This run uses the ASAP7 PDK with modified .lib files. The gates' delay, capacitance and power values were changed, so the results differ from those of the original ASAP7. The other PDK files (.lef, .gds, wire RC) are unchanged.

File: src/rtl/l2_rr_arbiter.sv
// l2_rr_arbiter: round-robin arbiter of NUM_CH L1 miss ports onto a single L2 port
//   clk, rst                    clock, synchronous active-high reset
//   ch_address_i, ch_wdata_i    per-channel address / write burst, channel i at slice i
//   ch_read_i, ch_write_i       per-channel request, held until ch_resp_o
//   ch_resp_o                   one-cycle completion pulse to the granted channel
//   ch_rdata_o                  unregistered broadcast of l2_rdata_i
//   l2_address_o, l2_wdata_o    address / burst to L2, latched at grant
//   l2_read_o, l2_write_o       registered strobes to L2
//   l2_resp_i, l2_rdata_i       single-cycle L2 completion and read burst
//   ch_svc_count_o              saturating completed-transaction count per channel
module l2_rr_arbiter #(
    parameter int NUM_CH  = 2,
    parameter int ADDR_W  = 16,
    parameter int BURST_W = 128,
    parameter int CNT_W   = 16
) (
    input  logic                      clk,
    input  logic                      rst,
    input  logic [NUM_CH*ADDR_W-1:0]  ch_address_i,
    input  logic [NUM_CH-1:0]         ch_read_i,
    input  logic [NUM_CH-1:0]         ch_write_i,
    input  logic [NUM_CH*BURST_W-1:0] ch_wdata_i,
    output logic [NUM_CH-1:0]         ch_resp_o,
    output logic [BURST_W-1:0]        ch_rdata_o,
    output logic [ADDR_W-1:0]         l2_address_o,
    output logic                      l2_read_o,
    output logic                      l2_write_o,
    output logic [BURST_W-1:0]        l2_wdata_o,
    input  logic                      l2_resp_i,
    input  logic [BURST_W-1:0]        l2_rdata_i,
    output logic [NUM_CH*CNT_W-1:0]   ch_svc_count_o
);
    localparam int IW = $clog2(NUM_CH);
    typedef enum logic [1:0] {IDLE, BUSY, RELEASE} state_t;
    state_t             state_q, state_d;
    logic [IW-1:0]      last_q, last_d, gnt_q, gnt_d, pick;
    logic [ADDR_W-1:0]  addr_q, addr_d;
    logic [BURST_W-1:0] wdata_q, wdata_d;
    logic               rd_q, rd_d, wr_q, wr_d, found;
    logic [NUM_CH-1:0]  req;
    logic [CNT_W-1:0]   cnt_q [NUM_CH];
    logic [CNT_W-1:0]   cnt_d [NUM_CH];
    int                 idx;
    // Search starts just after the last served channel, wrapping modulo NUM_CH.
    always_comb begin
        req = ch_read_i | ch_write_i;
        pick = '0;
        found = 1'b0;
        idx = 0;
        for (int k = 1; k <= NUM_CH; k++) begin
            idx = int'(last_q) + k;
            idx = (idx >= NUM_CH) ? idx - NUM_CH : idx;
            if (!found && req[idx]) begin
                found = 1'b1;
                pick = IW'(idx);
            end
        end
    end
    always_comb begin
        state_d = state_q;
        last_d = last_q;
        gnt_d = gnt_q;
        addr_d = addr_q;
        wdata_d = wdata_q;
        rd_d = rd_q;
        wr_d = wr_q;
        cnt_d = cnt_q;
        case (state_q)
            IDLE: if (found) begin
                gnt_d = pick;
                addr_d = ch_address_i[int'(pick)*ADDR_W +: ADDR_W];
                wdata_d = ch_wdata_i[int'(pick)*BURST_W +: BURST_W];
                wr_d = ch_write_i[pick];
                rd_d = ~ch_write_i[pick];
                state_d = BUSY;
            end
            BUSY: if (l2_resp_i) begin
                rd_d = 1'b0;
                wr_d = 1'b0;
                last_d = gnt_q;
                cnt_d[gnt_q] = cnt_q[gnt_q] + CNT_W'(~&cnt_q[gnt_q]);
                state_d = RELEASE;
            end
            default: state_d = IDLE;
        endcase
    end
    always_ff @(posedge clk) begin
        if (rst) begin
            state_q <= IDLE;
            last_q <= IW'(NUM_CH - 1);
            gnt_q <= '0;
            addr_q <= '0;
            wdata_q <= '0;
            rd_q <= 1'b0;
            wr_q <= 1'b0;
            cnt_q <= '{default: '0};
        end else begin
            state_q <= state_d;
            last_q <= last_d;
            gnt_q <= gnt_d;
            addr_q <= addr_d;
            wdata_q <= wdata_d;
            rd_q <= rd_d;
            wr_q <= wr_d;
            cnt_q <= cnt_d;
        end
    end
    always_comb begin
        ch_resp_o = '0;
        if (!rst && state_q == BUSY && l2_resp_i) ch_resp_o[gnt_q] = 1'b1;
    end
    assign ch_rdata_o = l2_rdata_i;
    assign l2_address_o = addr_q;
    assign l2_wdata_o = wdata_q;
    assign l2_read_o = rd_q;
    assign l2_write_o = wr_q;
    for (genvar i = 0; i < NUM_CH; i++) begin : g_cnt
        assign ch_svc_count_o[i*CNT_W +: CNT_W] = cnt_q[i];
    end
endmodule

File: config.mk
export PLATFORM = asap7
export DESIGN_NAME = l2_rr_arbiter
export DESIGN_NICKNAME = d
export VERILOG_FILES = /design/src/rtl/l2_rr_arbiter.sv
export SDC_FILE = /design/constraint.sdc
export NUM_CORES = 1
export LEC_CHECK = 0
export ABC_CLOCK_PERIOD_IN_PS = 360
export BC_NLDM_LIB_FILES = /design/modified/asap7sc7p5t_AO_RVT_FF_nldm_211120.lib /design/modified/asap7sc7p5t_INVBUF_RVT_FF_nldm_220122.lib /design/modified/asap7sc7p5t_OA_RVT_FF_nldm_211120.lib /design/modified/asap7sc7p5t_SIMPLE_RVT_FF_nldm_211120.lib /design/modified/asap7sc7p5t_SEQ_RVT_FF_nldm_220123.lib
export BUFFER_PORTS_ARGS = -buffer_cell BUFx2_ASAP7_75t_R
export CORE_MARGIN = 2
export CORE_UTILIZATION = 30
export CORNER = BC
export CTS_CLUSTER_DIAMETER = 50
export DETAILED_ROUTE_END_ITERATION = 16
export GPL_ROUTABILITY_DRIVEN = 0
export GPL_TIMING_DRIVEN = 0
export PLACE_DENSITY = 0.65
export SYNTH_ARGS = -nofsm -noshare
export SYNTH_HDL_FRONTEND = slang
export SYNTH_SLANG_ARGS = --single-unit
File: constraint.sdc
# times in ps, capacitances in fF
create_clock -name clk -period 360 [get_ports clk]
set_input_delay 54 -clock clk [delete_from_list [all_inputs] [get_ports clk]]
set_output_delay 54 -clock clk [all_outputs]
set_load 0.5 [all_outputs]
File: asap7_excerpts/config.mk
# Some lines of asap7/config.mk
# A value set with ?= is a default, which the design's own settings replace.
export DONT_USE_CELLS          = *x1p*_ASAP7* *xp*_ASAP7*
export DONT_USE_CELLS          += SDF* ICG*
export IO_PLACER_H             ?= M4
export IO_PLACER_V             ?= M5
export MIN_ROUTING_LAYER       ?= M2
export MIN_CLK_ROUTING_LAYER   ?= M4
export MAX_ROUTING_LAYER       ?= M7
File: asap7_excerpts/tech.lef
# Some lines of asap7/lef/asap7_tech_1x_201209.lef
LAYER M2
  TYPE ROUTING ;
  DIRECTION HORIZONTAL ;
  WIDTH 0.018 ;
  PITCH 0.045 0.036 ;
END M2
LAYER M3
  TYPE ROUTING ;
  DIRECTION VERTICAL ;
  PITCH 0.036 ;
  WIDTH 0.018 ;
END M3
LAYER M4
  TYPE ROUTING ;
  DIRECTION HORIZONTAL ;
  PITCH 0.048 ;
  WIDTH 0.024 ;
END M4
LAYER M5
  TYPE ROUTING ;
  DIRECTION VERTICAL ;
  PITCH 0.048 ;
  WIDTH 0.024 ;
END M5
LAYER M6
  TYPE ROUTING ;
  DIRECTION HORIZONTAL ;
  PITCH 0.064 ;
  WIDTH 0.032 ;
END M6
LAYER M7
  TYPE ROUTING ;
  DIRECTION VERTICAL ;
  PITCH 0.064 ;
  WIDTH 0.032 ;
  TYPE ROUTING ;
  DIRECTION VERTICAL ;
END M7
# Some lines of asap7/lef/asap7sc7p5t_28_R_1x_220121a.lef
SITE asap7sc7p5t
  CLASS CORE ;
  SIZE 0.054 BY 0.270 ;
END asap7sc7p5t
File: asap7_excerpts/setRC.tcl
# Some lines of asap7/setRC.tcl
# kohm/um and fF/um, for estimates until the routed wires are extracted.
set_layer_rc -layer M2 -resistance 4.62311E-02 -capacitance 1.84542E-01
set_layer_rc -layer M3 -resistance 3.63251E-02 -capacitance 1.53955E-01
set_layer_rc -layer M4 -resistance 2.03083E-02 -capacitance 1.89434E-01
set_layer_rc -layer M5 -resistance 1.93005E-02 -capacitance 1.71593E-01
set_layer_rc -layer M6 -resistance 1.18619E-02 -capacitance 1.76146E-01
set_layer_rc -layer M7 -resistance 1.25311E-02 -capacitance 1.47030E-01
set_wire_rc -signal -resistance 3.23151E-02 -capacitance 1.73323E-01
set_wire_rc -clock -resistance 5.13971E-02 -capacitance 1.44549E-01
File: asap7_excerpts/modified/cells.lib
/* Modified .lib (not the original ASAP7 values) */
/* An excerpt, not the whole library; the values are the modified ones that the flow read. Cells:
   for some kinds of gate, the type with the most total area after synthesis (run 1). It also covers
   part of the worst setup path after layout (run 1). Delay tables are given for some arcs of that
   path, cut to the rows and columns near its slews and loads. Of an arc's conditions, only those
   that set its delay on the path are kept. Further tables are examples, with their first few index
   points only. All files have the units and conditions of the first. Other cells, attributes and
   tables are omitted. */
/* /design/modified/asap7sc7p5t_AO_RVT_FF_nldm_211120.lib (modified) */
library (asap7sc7p5t_AO_RVT_FF_nldm_211120) {
  delay_model : table_lookup;
  capacitive_load_unit (1,ff);
  leakage_power_unit : "1pW";
  time_unit : "1ps";
  voltage_unit : "1V";
  nom_voltage : 0.77;
  lu_table_template (delay_template_7x7_x1) {
    variable_1 : input_net_transition;
    variable_2 : total_output_net_capacitance;
  }
  cell (AO21x1_ASAP7_75t_R) {
    area : 0.08748;
    leakage_power () {
      value : 62.3315;
    }
    pin (Y) {
      direction : output;
      function : "(A1 * A2) + (B)";
      max_capacitance : 46.08;
    }
    pin (A1) {
      direction : input;
      capacitance : 0.725409;
    }
    pin (A2) {
      direction : input;
      capacitance : 0.741982;
    }
    pin (B) {
      direction : input;
      capacitance : 0.742322;
    }
  }
  cell (AOI21x1_ASAP7_75t_R) {
    area : 0.11664;
    pin (Y) {
      direction : output;
      function : "(!A1 * !B) + (!A2 * !B)";
      max_capacitance : 23.04;
      timing () {
        related_pin : "A2";
        timing_sense : negative_unate;
        timing_type : combinational;
        cell_rise (delay_template_7x7_x1) {
          index_1 ("5, 10, 20");
          index_2 ("0.36, 0.72");
          values ( \
            "6.61904, 7.57595", \
            "7.76555, 8.77546", \
            "9.39493, 10.5845" \
          );
        }
      }
    }
    pin (A1) {
      direction : input;
      capacitance : 1.45055;
    }
    pin (A2) {
      direction : input;
      capacitance : 1.27503;
    }
    pin (B) {
      direction : input;
      capacitance : 1.4527;
    }
  }
}
/* /design/modified/asap7sc7p5t_INVBUF_RVT_FF_nldm_220122.lib (modified) */
library (asap7sc7p5t_INVBUF_RVT_FF_nldm_211120) {
  lu_table_template (delay_template_7x7_x1) {
    variable_1 : input_net_transition;
    variable_2 : total_output_net_capacitance;
  }
  power_lut_template (power_template_7x7_x1) {
    variable_1 : input_transition_time;
    variable_2 : total_output_net_capacitance;
  }
  cell (BUFx2_ASAP7_75t_R) {
    area : 0.0729;
    leakage_power () {
      value : 38.2706;
    }
    pin (Y) {
      direction : output;
      function : "A";
      max_capacitance : 92.16;
      internal_power () {
        related_pin : "A";
        rise_power (power_template_7x7_x1) {
          index_1 ("5, 10, 20");
          index_2 ("1.44, 2.88, 5.76");
          values ( \
            "0.177993, 0.186115, 0.194737", \
            "0.172665, 0.179738, 0.187945", \
            "0.168141, 0.173083, 0.177479" \
          );
        }
      }
    }
    pin (A) {
      direction : input;
      capacitance : 0.69245;
    }
  }
  cell (BUFx6f_ASAP7_75t_R) {
    area : 0.1458;
    pin (Y) {
      direction : output;
      function : "A";
      max_capacitance : 184.32;
      timing () {
        related_pin : "A";
        timing_sense : positive_unate;
        timing_type : combinational;
        cell_fall (delay_template_7x7_x1) {
          index_1 ("20, 40");
          index_2 ("2.88, 5.76, 11.52, 23.04");
          values ( \
            "26.6338, 29.2972, 33.6879, 41.5439", \
            "33.7846, 36.5958, 41.1901, 49.2156" \
          );
        }
      }
    }
    pin (A) {
      direction : input;
      capacitance : 1.59979;
    }
  }
  cell (INVx1_ASAP7_75t_R) {
    area : 0.04374;
    leakage_power () {
      value : 14.3511;
    }
    pin (Y) {
      direction : output;
      function : "!A";
      max_capacitance : 46.08;
      timing () {
        related_pin : "A";
        timing_sense : negative_unate;
        timing_type : combinational;
        cell_rise (delay_template_7x7_x1) {
          index_1 ("5, 10");
          index_2 ("0.72, 1.44");
          values ( \
            "8.85466, 12.2215", \
            "11.3745, 15.0885" \
          );
        }
      }
    }
    pin (A) {
      direction : input;
      capacitance : 0.738413;
    }
  }
}
/* /design/modified/asap7sc7p5t_OA_RVT_FF_nldm_211120.lib (modified) */
library (asap7sc7p5t_OA_RVT_FF_nldm_211120) {
  lu_table_template (delay_template_7x7_x1) {
    variable_1 : input_net_transition;
    variable_2 : total_output_net_capacitance;
  }
  power_lut_template (power_template_7x7_x1) {
    variable_1 : input_transition_time;
    variable_2 : total_output_net_capacitance;
  }
  cell (OA211x2_ASAP7_75t_R) {
    area : 0.11664;
    leakage_power () {
      value : 75.8103;
    }
    pin (Y) {
      direction : output;
      function : "(A1 * B * C) + (A2 * B * C)";
      max_capacitance : 92.16;
      internal_power () {
        related_pin : "C";
        when : "(!A1 * A2 * B)";
        rise_power (power_template_7x7_x1) {
          index_1 ("5, 10, 20");
          index_2 ("1.44, 2.88");
          values ( \
            "0.215265, 0.220893", \
            "0.213269, 0.218706", \
            "0.210791, 0.215384" \
          );
        }
      }
    }
    pin (A1) {
      direction : input;
      capacitance : 0.519519;
    }
    pin (A2) {
      direction : input;
      capacitance : 0.547602;
    }
    pin (B) {
      direction : input;
      capacitance : 0.419536;
    }
    pin (C) {
      direction : input;
      capacitance : 0.429371;
    }
  }
  cell (OA33x2_ASAP7_75t_R) {
    area : 0.1458;
    pin (Y) {
      direction : output;
      function : "(A1 * B1) + (A1 * B2) + (A1 * B3) + (A2 * B1) + (A2 * B2) + (A2 * B3) + (A3 * B1) + (A3 * B2) + (A3 * B3)";
      max_capacitance : 92.16;
      timing () {
        related_pin : "B3";
        timing_sense : positive_unate;
        timing_type : combinational;
        when : "(A1 * !A2 * !A3 * !B1 * !B2)";
        cell_fall (delay_template_7x7_x1) {
          index_1 ("5, 10");
          index_2 ("1.44, 2.88");
          values ( \
            "43.6882, 49.4679", \
            "45.8792, 51.6276" \
          );
        }
      }
    }
    pin (A1) {
      direction : input;
      capacitance : 0.55539;
    }
    pin (A2) {
      direction : input;
      capacitance : 0.527431;
    }
    pin (A3) {
      direction : input;
      capacitance : 0.589;
    }
    pin (B1) {
      direction : input;
      capacitance : 0.588324;
    }
    pin (B2) {
      direction : input;
      capacitance : 0.569676;
    }
    pin (B3) {
      direction : input;
      capacitance : 0.622929;
    }
  }
}
/* /design/modified/asap7sc7p5t_SIMPLE_RVT_FF_nldm_211120.lib (modified) */
library (asap7sc7p5t_SIMPLE_RVT_FF_nldm_250407) {
  lu_table_template (delay_template_7x7) {
    variable_1 : input_net_transition;
    variable_2 : total_output_net_capacitance;
  }
  cell (AND2x2_ASAP7_75t_R) {
    area : 0.08748;
    cell_leakage_power : 74.9394;
    leakage_power () {
      value : 74.9394;
    }
    pin (Y) {
      direction : output;
      function : "(A * B)";
      max_capacitance : 92.16;
      timing () {
        related_pin : "A";
        timing_sense : positive_unate;
        timing_type : combinational;
        cell_rise (delay_template_7x7) {
          index_1 ("5, 10, 20");
          index_2 ("1.44, 2.88, 5.76");
          values ( \
            "14.8064, 17.3417, 21.7151", \
            "15.7947, 18.3276, 22.6952", \
            "17.5584, 20.1048, 24.4853" \
          );
        }
      }
    }
    pin (A) {
      direction : input;
      capacitance : 0.644701;
    }
    pin (B) {
      direction : input;
      capacitance : 0.657793;
    }
  }
  cell (NAND2x1_ASAP7_75t_R) {
    area : 0.08748;
    cell_leakage_power : 59.8787;
    leakage_power () {
      value : 59.8787;
    }
    pin (Y) {
      direction : output;
      function : "(!A) + (!B)";
      max_capacitance : 46.08;
      timing () {
        related_pin : "A";
        timing_sense : negative_unate;
        timing_type : combinational;
        cell_rise (delay_template_7x7) {
          index_1 ("5, 10, 20");
          index_2 ("0.72, 1.44, 2.88");
          values ( \
            "12.0202, 15.1237, 21.1564", \
            "14.5607, 17.6827, 23.7565", \
            "19.0562, 22.7709, 29.0842" \
          );
        }
      }
    }
    pin (A) {
      direction : input;
      capacitance : 1.11135;
    }
    pin (B) {
      direction : input;
      capacitance : 1.11297;
    }
  }
  cell (NOR2x1_ASAP7_75t_R) {
    area : 0.08748;
    cell_leakage_power : 28.8999;
    leakage_power () {
      value : 28.8999;
    }
    pin (Y) {
      direction : output;
      function : "(!A * !B)";
      max_capacitance : 46.08;
      timing () {
        related_pin : "A";
        timing_sense : negative_unate;
        timing_type : combinational;
        cell_rise (delay_template_7x7) {
          index_1 ("5, 10, 20");
          index_2 ("0.72, 1.44, 2.88");
          values ( \
            "10.2966, 13.1634, 18.7704", \
            "12.1461, 15.1044, 20.7394", \
            "14.5289, 18.0559, 24.3174" \
          );
        }
      }
    }
    pin (A) {
      direction : input;
      capacitance : 1.40538;
    }
    pin (B) {
      direction : input;
      capacitance : 1.42441;
    }
  }
  cell (OR3x1_ASAP7_75t_R) {
    area : 0.08748;
    cell_leakage_power : 34.2191;
    leakage_power () {
      value : 34.2191;
    }
    pin (Y) {
      direction : output;
      function : "(A) + (B) + (C)";
      max_capacitance : 46.08;
    }
    pin (A) {
      direction : input;
      capacitance : 0.660232;
    }
    pin (B) {
      direction : input;
      capacitance : 0.619319;
    }
    pin (C) {
      direction : input;
      capacitance : 0.652731;
    }
  }
  cell (OR4x2_ASAP7_75t_R) {
    area : 0.11664;
    pin (Y) {
      direction : output;
      function : "(A) + (B) + (C) + (D)";
      max_capacitance : 92.16;
      timing () {
        related_pin : "A";
        timing_sense : positive_unate;
        timing_type : combinational;
        cell_fall (delay_template_7x7) {
          index_1 ("10, 20, 40");
          index_2 ("1.44, 2.88, 5.76");
          values ( \
            "37.3411, 41.5688, 48.3333", \
            "40.7053, 44.9209, 51.6907", \
            "47.9636, 52.1877, 58.9079" \
          );
        }
      }
    }
    pin (A) {
      direction : input;
      capacitance : 0.663523;
    }
    pin (B) {
      direction : input;
      capacitance : 0.62011;
    }
    pin (C) {
      direction : input;
      capacitance : 0.6178;
    }
    pin (D) {
      direction : input;
      capacitance : 0.636012;
    }
  }
  cell (XNOR2x2_ASAP7_75t_R) {
    area : 0.16038;
    cell_leakage_power : 89.5317;
    leakage_power () {
      value : 89.5317;
    }
    pin (Y) {
      direction : output;
      function : "(A * B) + (!A * !B)";
      max_capacitance : 92.16;
      timing () {
        related_pin : "A";
        timing_sense : non_unate;
        timing_type : combinational;
        cell_rise (delay_template_7x7) {
          index_1 ("5, 10");
          index_2 ("1.44, 2.88");
          values ( \
            "23.0162, 25.533", \
            "24.2987, 26.8215" \
          );
        }
      }
    }
    pin (A) {
      direction : input;
      capacitance : 1.03895;
    }
    pin (B) {
      direction : input;
      capacitance : 0.973766;
    }
  }
}
/* /design/modified/asap7sc7p5t_SEQ_RVT_FF_nldm_220123.lib (modified) */
library (asap7sc7p5t_SEQ_RVT_FF_nldm_220123) {
  lu_table_template (delay_template_7x7) {
    variable_1 : input_net_transition;
    variable_2 : total_output_net_capacitance;
  }
  power_lut_template (passive_power_template_7x1) {
    variable_1 : input_transition_time;
  }
  cell (DFFHQNx1_ASAP7_75t_R) {
    area : 0.2916;
    leakage_power () {
      value : 66.3071;
    }
    pin (QN) {
      direction : output;
      function : "IQN";
      max_capacitance : 46.08;
      timing () {
        related_pin : "CLK";
        timing_sense : non_unate;
        timing_type : rising_edge;
        cell_fall (delay_template_7x7) {
          index_1 ("5, 10, 20, 40");
          index_2 ("1.44, 2.88, 5.76");
          values ( \
            "49.0309, 56.9447, 69.0829", \
            "51.1244, 59.0402, 71.177", \
            "54.8453, 62.7527, 74.8935", \
            "60.2174, 68.123, 80.2635" \
          );
        }
      }
    }
    pin (CLK) {
      direction : input;
      capacitance : 0.51157;
      internal_power () {
        when : "(!D * !QN)";
        fall_power (passive_power_template_7x1) {
          index_1 ("5, 10");
          values ( \
            "0.94162, 0.934019" \
          );
        }
      }
    }
    pin (D) {
      direction : input;
      capacitance : 0.608923;
    }
    ff (IQN,IQNN) {
      clocked_on : "CLK";
      next_state : "!D";
    }
  }
}
Results with the modified .lib:
**Word level (Yosys, flattened, before mapping)**

Cells that the tools add are included.

- Bits in registers: 182
- Bits in latches: 0
- Bits in writable memories: 0
- ROM bits: 0
- Logic and storage cells: 77
- Memories kept: 0

- Add/subtract/negate cells: 5
- Multipliers: 0
- Divide/modulo/power cells: 0
- Order comparisons: 9
- Equal/unequal tests: 3
- Shifts and indexed selects: 2
- Mux-type cells: 31
- Bitwise operators: 3
- Reduce and logical (&&, ||, !) cells: 15

Operator list:

| cell | number |
|---|---|
| indexed part select 256 x 9 -> 128 bit | 1 |
| less-than comparator 32 x 3 -> 1 bit (second input constant) | 2 |
| two-way mux 16 bit | 4 |
| two-way mux 32 bit | 2 |
| bitwise mux 32 bit | 1 |
| indexed part select 32 x 6 -> 16 bit | 1 |
| adder 16 x 1 -> 16 bit | 1 |
| demux 16 bit (select 1 bit) | 1 |
| two-way mux 1 bit | 16 |
| AND reduction 16 bit | 1 |
| two-way mux 2 bit | 3 |
| AND reduction 2 bit | 3 |
| logical AND 1 bit | 5 |
| greater-or-equal comparator 2 bit (second input constant) | 2 |
| less-than comparator 1 x 2 -> 1 bit (second input constant) | 2 |
| inequality test 2 bit (second input constant) | 2 |
| one-hot mux 1 bit (2 select lines) | 2 |
| one-hot mux 2 bit (2 select lines) | 1 |
| subtractor 3 x 2 -> 4 bit (second input constant) | 1 |
| adder 1 x 2 -> 3 bit (second input constant) | 1 |
| greater-or-equal comparator 3 x 2 -> 1 bit (second input constant) | 1 |
| zero test 1 bit | 3 |
| AND reduction 3 bit | 1 |
| subtractor 2 x 2 -> 3 bit (second input constant) | 1 |
| 10 further kinds | 10 |

**Depth between registers and ports, before layout**

Gate-level depths: netlist (run 1).

- Depth in word-level cells: 15
- Depth in mapped cells: 9
- Gate-level depth less buffers: 6

**Worst setup path after synthesis (run 1)**

Ideal clock, no wire load.

- Path type: reg-to-reg
- Start: register gnt_q
- End: register cnt_q (netlist bit ch_svc_count_o[4])
- Setup time: 20.9 ps
- Arrival time: 335.2 ps
- Required time: 339.1 ps
- Path slack: 4.0 ps
- Cell stages (with the launch flop): 9
- Period minus slack after synthesis: 356.0 ps
- Cell sequence: DFFHQNx1 BUFx6f OR2x2 OA33x2 OR4x2 OA211x2 BUFx6f NAND2x1 AND3x2

- Word-level cells in the longest chain between the ends: 8

Ends and longest elaborated chain:

| item | RTL line | source |
|---|---|---|
| start: declaration | 36 | `logic [IW-1:0] last_q, last_d, gnt_q, gnt_d, pick;` |
| start signal: assignment | 100 | `gnt_q <= gnt_d;` |
| inverter 1 -> 2 bit (*) | 81 | `cnt_d[gnt_q] = cnt_q[gnt_q] + CNT_W'(~&cnt_q[gnt_q]);` |
| two-way mux 16 bit (implied by the code) (3 in series) | 81 |  |
| AND reduction 16 bit | 81 |  |
| zero test 1 bit | 81 |  |
| adder 16 x 1 -> 16 bit | 81 |  |
| bitwise mux 32 bit (*) | 81 |  |
| end signal: assignment | 105 | `cnt_q <= cnt_d;` |
| end: declaration | 41 | `logic [CNT_W-1:0] cnt_q [NUM_CH];` |

Every way passes the cells marked *; elsewhere a longest branch is shown, timed or not. The select of a mux whose other input is x is not followed.
A chain may end at the register's enable or synchronous reset.

**Final worst setup path (run 1)**

- Start: register gnt_q
- End: register cnt_q (netlist bit ch_svc_count_o[11])

Same word-level chain as after synthesis.

**Use of the excerpt's cells after synthesis (run 1)**

Cells by type:

| cell | number | total area (um2) |
|---|---|---|
| DFFHQNx1 | 182 | 53.071 |
| OA211x2 | 149 | 17.379 |
| BUFx2 | 212 | 15.455 |
| AO21x1 | 167 | 14.609 |
| NAND2x1 | 160 | 13.997 |
| AND2x2 | 158 | 13.822 |
| INVx1 | 183 | 8.004 |
| AOI21x1 | 15 | 1.750 |
| NOR2x1 | 10 | 0.875 |
| OR3x1 | 10 | 0.875 |
| XNOR2x2 | 3 | 0.481 |
| BUFx6f | 2 | 0.292 |
| OA33x2 | 1 | 0.146 |
| OR4x2 | 1 | 0.117 |
| types not in the excerpt (28) | 95 | 11.052 |
| total | 1,348 | 151.924 |

**Cell delays on the worst setup path of the routed design (run 1)**

With extracted wires. A load is pins plus wire; the timer also models wire resistance, so a delay can differ from the table's value at that load.

- Path type: reg-to-reg
- Clock arrival at the launching flip-flop: 109.8 ps

Arc by arc:

| cell | pins | edges | input wire delay (ps) | input slew (ps) | fanout | output load (fF) | cell delay (ps) |
|---|---|---|---|---|---|---|---|
| DFFHQNx1 | CLK to QN | rise to fall | 0.0 | 19.7 | 1 | 1.70 | 56.1 |
| BUFx6f | A to Y | fall to fall | 0.2 | 25.9 | 4 | 9.27 | 33.5 |
| BUFx6f | A to Y | fall to fall | 0.9 | 20.6 | 4 | 3.49 | 27.3 |
| OR2x2 | B to Y | fall to fall | 0.4 | 11.0 | 1 | 0.73 | 21.7 |
| OA33x2 | B3 to Y | fall to fall | 0.1 | 9.2 | 1 | 1.29 | 44.9 |
| OR4x2 | A to Y | fall to fall | 0.3 | 20.4 | 6 | 4.14 | 47.8 |
| OA211x2 | A1 to Y | fall to fall | 0.5 | 25.8 | 4 | 4.72 | 56.5 |
| BUFx3 | A to Y | fall to fall | 0.4 | 35.2 | 2 | 2.44 | 34.8 |
| AOI21x1 | A2 to Y | fall to rise | 0.4 | 13.9 | 1 | 0.67 | 9.3 |
| OA21x2 | A2 to Y | rise to rise | 0.0 | 17.7 | 1 | 0.64 | 30.2 |

- Arrival time: 475.0 ps
- Required time: 454.5 ps
- Path slack: -20.4 ps

Results with the modified .lib:
==> flow_summary_export.csv, run 1 <==
group,metric,value,unit
die,core_area,496,sq um
clocking,cts_root_buf,"BUFx8",
clocking,ctsHtreeMaxLevel,4,
global_routing,grt_overflow,0,
worst_setup_path,critPathArrivalTime,475,ps
logic_synthesis,synth_area_per_cell,0.113,sq um
cells_and_area,design_area,225,sq um
clocking,clkTransAtPathRegs,20,ps
cells_and_area,fillers,2434,
clocking,cts_num_sinks,182,
clocking,numCtsBuffers,17,
die,pin_count,731,
logic_synthesis,syn_inst,1348,
clocking,insertion_delay,113,ps
route,drt_wl_total,6.48,mm
die,num_rows,82,
global_routing,grt_start_max_net_pins,17,
die,fp.dieW,26.5,um
sta,worstMarginPinSlew,91.5,ps
cells_and_area,antenna_cells,0,
sta,fin_crit_sh,106,%
sta,hold_slack,4.08,ps
worst_setup_path,path_delay_family,"compound AO/OA/AOI/OAI gates",
cells_and_area,utilization,45.4,%
run_status,outcome,"complete, but fails checks",
logic_synthesis,synth_fp_nets,1771,
run_status,violations,"setup timing",
cells_and_area,final_cells,2355,
worst_setup_path,slowest_stage,"OA211x2",
placed_design,place_area,201,sq um
sta,finalSetupViolCount,10,
sta,skew,9.81,ps
worst_setup_path,cp.required,455,ps
worst_setup_path,cp.buffers_inverters,3,
sta,fin_tns_setup,-132,ps
sta,relSlewSlack,71.4,%
route,via_count,15542,
route,drc,0,
route,wl_per_cell,2.75,um
die,die_h,26.5,um
placed_design,hpwl,5.21,mm
clocking,cts_tree,"done",
logic_synthesis,ys_ff_latch,182,
placed_design,numPortBuffers,601,
power,power_density,12500,nW/um^2
min_path,min_path_type,"input port to register",
die,design.die.area,702,sq um
worst_setup_path,critPathKind,"register to register",
worst_setup_path,startpoint_type,"register",
die,initial_core_util,30.6,%
worst_setup_path,crit_top_cell,"BUFx6f",
cells_and_area,drive_gt1_share,64.3,%
power,peakVddDrop,0.00448,V
sta,setup_slack,-20.4,ps
logic_synthesis,syn_area,152,sq um
worst_setup_path,critPathMaxFanout,6,
worst_setup_path,crit_path_max_incr_delay,56,ps
route,routed_via_density,6.60,
cells_and_area,synthToLayoutAreaGrowth,48.2,%
route,first_pass_iters,4,
placed_design,dp_cells,2113,
sta,fin_crit,380,ps
clocking,cts_max_path_buffers,2,
global_routing,grt_pass1_wl,9.19,mm
logic_synthesis,ys_async_sr_fraction,0,%
worst_setup_path,endpoint_kind,"register",
job,drv_cap,0,
sta,timing_hold_violations_final,0,
sta,fmax,2.63,GHz
global_routing,grt_pass1_vias,14901,
worst_setup_path,cp_cell_sequence,"BUFx6f, BUFx6f, OR2x2, OA33x2, OR4x2, OA211x2, BUFx3, AOI21x1, OA21x2",
logic_synthesis,yosysUniqueCellTypes,42,
logic_synthesis,ys.flop_type,"DFFHQNx1",
cells_and_area,fin_nets,2601,
route,first_iter_violations,262,
power,p_leak,0.0808,uW
sta,final_max_slew_viol_count,0,
global_routing,grt_use_total,10.6,%
logic_synthesis,yosysSeqAreaShare,34.9,%
route,ant_nets,0,
sta,rsz0062_at_grt,"true",
logic_synthesis,yosys_warnings,1,
-- worst reg2reg max path, delay by kind of cell (launching register included) --
kind / cells / stage delay (ps)
AOI/OAI and AO/OA: 4 / 142
and+or+nand+nor: 2 / 70
buffers and inverters: 3 / 97
DFF: 1 / 56
-- power by group --
group          switching (uW)  internal [uW]  leakage [uW]
combinational             358            417        0.0646
sequential               62.3           1130        0.0129
clock                     368            475       0.00336
total                     789           2020        0.0808
-- synth_stat cells (3+ instances only) --
| cell | number | area share, % |
|---|---|---|
| XNOR2x2 | 3 | 0.32 |
| OA21x2 | 10 | 0.67 |
| INVx1 | 183 | 5.3 |
| AND2x2 | 158 | 9.1 |
| OR4x1 | 4 | 0.27 |
| NOR3x1 | 3 | 0.32 |
| DFFHQNx1 | 182 | 35 |
| BUFx3 | 4 | 0.23 |
| NOR2x1 | 10 | 0.58 |
| NAND2x1 | 160 | 9.2 |
| AO21x1 | 167 | 9.6 |
| OR3x1 | 10 | 0.58 |
| AND3x1 | 25 | 1.4 |
| OAI21x1 | 7 | 0.54 |
| OA211x2 | 149 | 11 |
| AND4x1 | 4 | 0.27 |
| BUFx2 | 212 | 10 |
| AO32x1 | 10 | 0.77 |
| AOI21x1 | 15 | 1.2 |
-- registers in the layout, indices dropped and copies added (netlist names) --
register / flops
ch_svc_count_o: 32
gnt_q: 1
l2_address_o: 16
l2_read_o: 1
l2_wdata_o: 128
l2_write_o: 1
last_q: 1
state_q: 2
-- timing repair --
action / in CTS / in global routing
endpoints found under the hold margin: 150 / 1
pin swaps: 9 / 2
hold buffers: 200 / 1
setup buffers: 9 / 3
gates resized for setup: 30 / 10
endpoints found under the setup margin: 58 / 75
cloned: 1 / 0
-- metal layers --
metal	routed length, um	up-vias	track usage [%]
M6	0	0	0
M4	1080	403	7.56
M1	-	5941	-
M5	534	0	5.38
M3	2700	1450	19.3
M2	2170	7748	20.4
M7	0	-	0
-- final cells by class --
class	instances	area, sq um	share of cell area (%)
Sequential cell	182	53.1	23.6
Clock buffer	26	7.17	3.19
Clock inverter	6	0.612	0.272
Tap cell	164	4.78	2.12
Inverter	185	8.14	3.61
Multi-Input combinational cell	760	74.6	33.1
Buffer	217	16.9	7.50
Timing Repair Buffer	815	59.8	26.6
-- final timing paths --
kind         slack (ps)  depth (start not counted)                start                         endpoint
max reg2reg         -20                          9   gnt_q$_SDFFE_PP0P_  ch_svc_count_o[11]$_SDFFE_PP0P_
min                   4                          3      ch_address_i[7]     l2_address_o[7]$_SDFFE_PP0P_
min reg2reg          53                          1  last_q$_SDFFE_PP1P_              last_q$_SDFFE_PP1P_
max                 -20                          9   gnt_q$_SDFFE_PP0P_  ch_svc_count_o[11]$_SDFFE_PP0P_
-- stage by stage --
stage               setup WS [ps]  power [uW]
floorplan                    3.97        1690
global placement            -57.6        1950
global route                -27.4        2890
detailed placement          -62.5        1950
CTS                         -14.5        2820
finish                      -20.4        2810
-- logic make-up (layout without fill, tap and decap cells) --
kind of cell	count (synthesis)	after routing	synth area share (%)
flops	182	182	34.9
buf+inv	406	1249	16.4
compound gates	371	371	25.7
simple gates	386	386	22.7
xor+xnor	3	3	0.317
-- placed cells by master, fill, tap and decap left out, drive strengths merged, types with 3 or more instances in the layout --
| cell | count |
|---|---|
| OA211 | 149 |
| NOR2 | 11 |
| OAI21 | 7 |
| AND4 | 4 |
| BUF | 1058 |
| OA21 | 10 |
| AND3 | 26 |
| OR3 | 10 |
| AND2 | 159 |
| XNOR2 | 3 |
| OR4 | 5 |
| AOI21 | 15 |
| AO32 | 10 |
| OR5 | 3 |
| NOR3 | 3 |
| INV | 191 |
| DFFHQN | 182 |
| NAND2 | 160 |
| AO21 | 167 |
(Power assumes the default switching activity.)
==> run 2: changes to the inputs <==
--- a/config.mk
+++ b/config.mk
@@ -8,14 +8,16 @@
 export ABC_CLOCK_PERIOD_IN_PS = 360
 export BC_NLDM_LIB_FILES = /design/modified/asap7sc7p5t_AO_RVT_FF_nldm_211120.lib /design/modified/asap7sc7p5t_INVBUF_RVT_FF_nldm_220122.lib /design/modified/asap7sc7p5t_OA_RVT_FF_nldm_211120.lib /design/modified/asap7sc7p5t_SIMPLE_RVT_FF_nldm_211120.lib /design/modified/asap7sc7p5t_SEQ_RVT_FF_nldm_220123.lib
 export BUFFER_PORTS_ARGS = -buffer_cell BUFx2_ASAP7_75t_R
+export CELL_PAD_IN_SITES_DETAIL_PLACEMENT = 1
+export CELL_PAD_IN_SITES_GLOBAL_PLACEMENT = 1
 export CORE_MARGIN = 2
-export CORE_UTILIZATION = 30
+export CORE_UTILIZATION = 29
 export CORNER = BC
 export CTS_CLUSTER_DIAMETER = 50
 export DETAILED_ROUTE_END_ITERATION = 16
 export GPL_ROUTABILITY_DRIVEN = 0
 export GPL_TIMING_DRIVEN = 0
-export PLACE_DENSITY = 0.65
+export PLACE_DENSITY = 0.83
 export SYNTH_ARGS = -nofsm -noshare
 export SYNTH_HDL_FRONTEND = slang
 export SYNTH_SLANG_ARGS = --single-unit
Results with the modified .lib:
==> flow_summary_export.csv, run 2 (synthesis gave the netlist of run 1 again) <==
group,metric,value,unit
run_status,outcome,"complete, but fails checks",
run_status,violations,"setup timing",
worst_setup_path,critPathKind,"register to register",
sta,fin_crit,382,ps
cells_and_area,antenna_cells,0,
die,die_h,26.9,um
sta,relSlewSlack,64.9,%
route,routed_via_density,6.84,
clocking,cts_num_sinks,182,
worst_setup_path,rr_startpoint,"gnt_q$_SDFFE_PP0P_",
global_routing,grt_overflow,0,
global_routing,grt_pass1_vias,16701,
route,wl_per_cell,3.14,um
cells_and_area,fin_nets,2717,
cells_and_area,ff_latch_area,53.1,sq um
power,power,2850,uW
cells_and_area,largest_register_ffs,128,
clocking,ctsHtreeMaxLevel,4,
placed_design,hpwl,5.48,mm
route,route.m3.wl,3.61,mm
worst_setup_path,r2r-end,"ch_svc_count_o[11]$_SDFFE_PP0P_",
worst_setup_path,critPathMaxFanout,8,
sta,fin_crit_sh,106,%
die,design.die.area,723,sq um
worst_setup_path,endpoint_kind,"register",
min_path,min_path_cells,4,
cells_and_area,final_cell_mix,"BUFx2, INVx1, DFFHQNx1",
route,wl_m2,2.41,mm
min_path,hold_path_end,"l2_wdata_o[105]$_SDFFE_PP0P_",
power,power_density,12200,nW/um^2
clocking,numCtsBuffers,17,
cells_and_area,synthToLayoutAreaGrowth,54.1,%
clocking,cts_root_buf,"BUFx8",
global_routing,grt_pass1_wl,10.6,mm
clocking,cts_tree,"done",
route,drc,0,
global_routing,grt_start_max_net_pins,17,
sta,timing_hold_violations_final,0,
worst_setup_path,reg2reg_slack,-22,ps
die,fp.dieW,26.9,um
sta,fmax,2.62,GHz
clocking,clkTransAtPathRegs,21,ps
route,first_iter_violations,312,
worst_setup_path,cp.required,462,ps
cells_and_area,final_cells,2475,
route,wl_m4,1.14,mm
cells_and_area,fillers,3714,
sta,setup_slack,-21.7,ps
worst_setup_path,critPathArrivalTime,484,ps
cells_and_area,drive_gt1_share,66.2,%
die,core_area,517,sq um
worst_setup_path,r2r_cells,9,
min_path,min-delay-start,"ch_wdata_i[105]",
die,pin_count,731,
power,peakVddDrop,0.00373,V
route,via_count,16919,
route,ant_nets,0,
sta,worstMarginPinSlew,112,ps
sta,finalSetupViolCount,11,
cells_and_area,final_common_cell,"BUFx2",
die,num_rows,84,
route,drt_wl_total,7.78,mm
job,drv_cap,0,
placed_design,numPortBuffers,601,
placed_design,dp_cells,2117,
worst_setup_path,startpoint_type,"register",
die,initial_core_util,29.4,%
min_path,min_path_type,"input port to register",
power,p_leak,0.0835,uW
global_routing,grt_use_total,12.1,%
sta,final_max_slew_viol_count,0,
sta,skew,17.7,ps
clocking,insertion_delay,120,ps
clocking,cts_max_path_buffers,2,
sta,rsz0062_at_grt,"true",
route,first_pass_iters,4,
cells_and_area,multi_input_area,74.7,sq um
[run 2: repair_timing]
action,in CTS,in global routing
endpoints found under the setup margin,72,94
gates cloned,2,0
resized for setup,34,37
setup buffers,12,10
hold buffers,275,31
pin swaps,8,6
endpoints found under the hold margin,152,22
[run 2: worst max-delay path: stages, from the launching register on]
cell and delay [ps]:
DFFHQNx1 60, BUFx6f 39, BUFx6f 36, NOR2x1 23
AOI22x1 17, OR4x2 51, OA211x2 62, BUFx6f 33
AOI21x1 10, OA21x2 32
[run 2: per-stage QoR]
step                      hold WS [ps]  utilization, %  area, sq um  setup TNS, ps  setup WS (ps)
final                             5.22            45.3          234           -166          -21.7
after global placement            52.5            38.8          201          -2934          -50.0
after global routing             0.462            45.3          234           -355          -34.2
after detailed placement          52.6            38.8          201          -3190          -50.5
after CTS                       0.0233            44.5          230           -274          -27.9
after floorplan                   50.7               -          152              0           3.97
[run 2: how the worst max path moves through the flow]
stage	cells after the start	start	end
2_1_floorplan	8	gnt_q$_SDFFE_PP0P_	ch_svc_count_o[4]$_SDFFE_PP0P_
3_3_place_gp	7	ch_write_i[0]	l2_wdata_o[107]$_SDFFE_PP0P_
3_5_place_dp	7	ch_write_i[0]	l2_wdata_o[63]$_SDFFE_PP0P_
4_1_cts	9	gnt_q$_SDFFE_PP0P_	ch_svc_count_o[11]$_SDFFE_PP0P_
5_1_grt	9	gnt_q$_SDFFE_PP0P_	ch_svc_count_o[11]$_SDFFE_PP0P_
6_report	9	gnt_q$_SDFFE_PP0P_	ch_svc_count_o[11]$_SDFFE_PP0P_
[run 2: final cells by class]
class,count,share of cell area [%]
buffer,217,7.42
timing repair buffer,931,29.4
inverter,185,3.49
sequential,182,22.7
clock inverter,8,0.280
multi-input combinational,760,31.9
tap,168,2.09
clock buffer,24,2.77
[run 2: metal layers]
| layer | share of wire (%) | vias up | global-route usage (%) |
|---|---|---|---|
| M5 | 7.9 | 2 | 6.04 |
| M6 | 0 | 0 | 0 |
| M2 | 31 | 8779 | 20.7 |
| M1 | - | 6173 | - |
| M4 | 15 | 488 | 8.69 |
| M3 | 46 | 1477 | 23.9 |
| M7 | 0 | - | 0 |
[run 2: power by group]
part           switching (uW)  internal, uW
Clock                     361           441
Sequential               65.2          1130
Combinational             400           454
Total                     826          2020
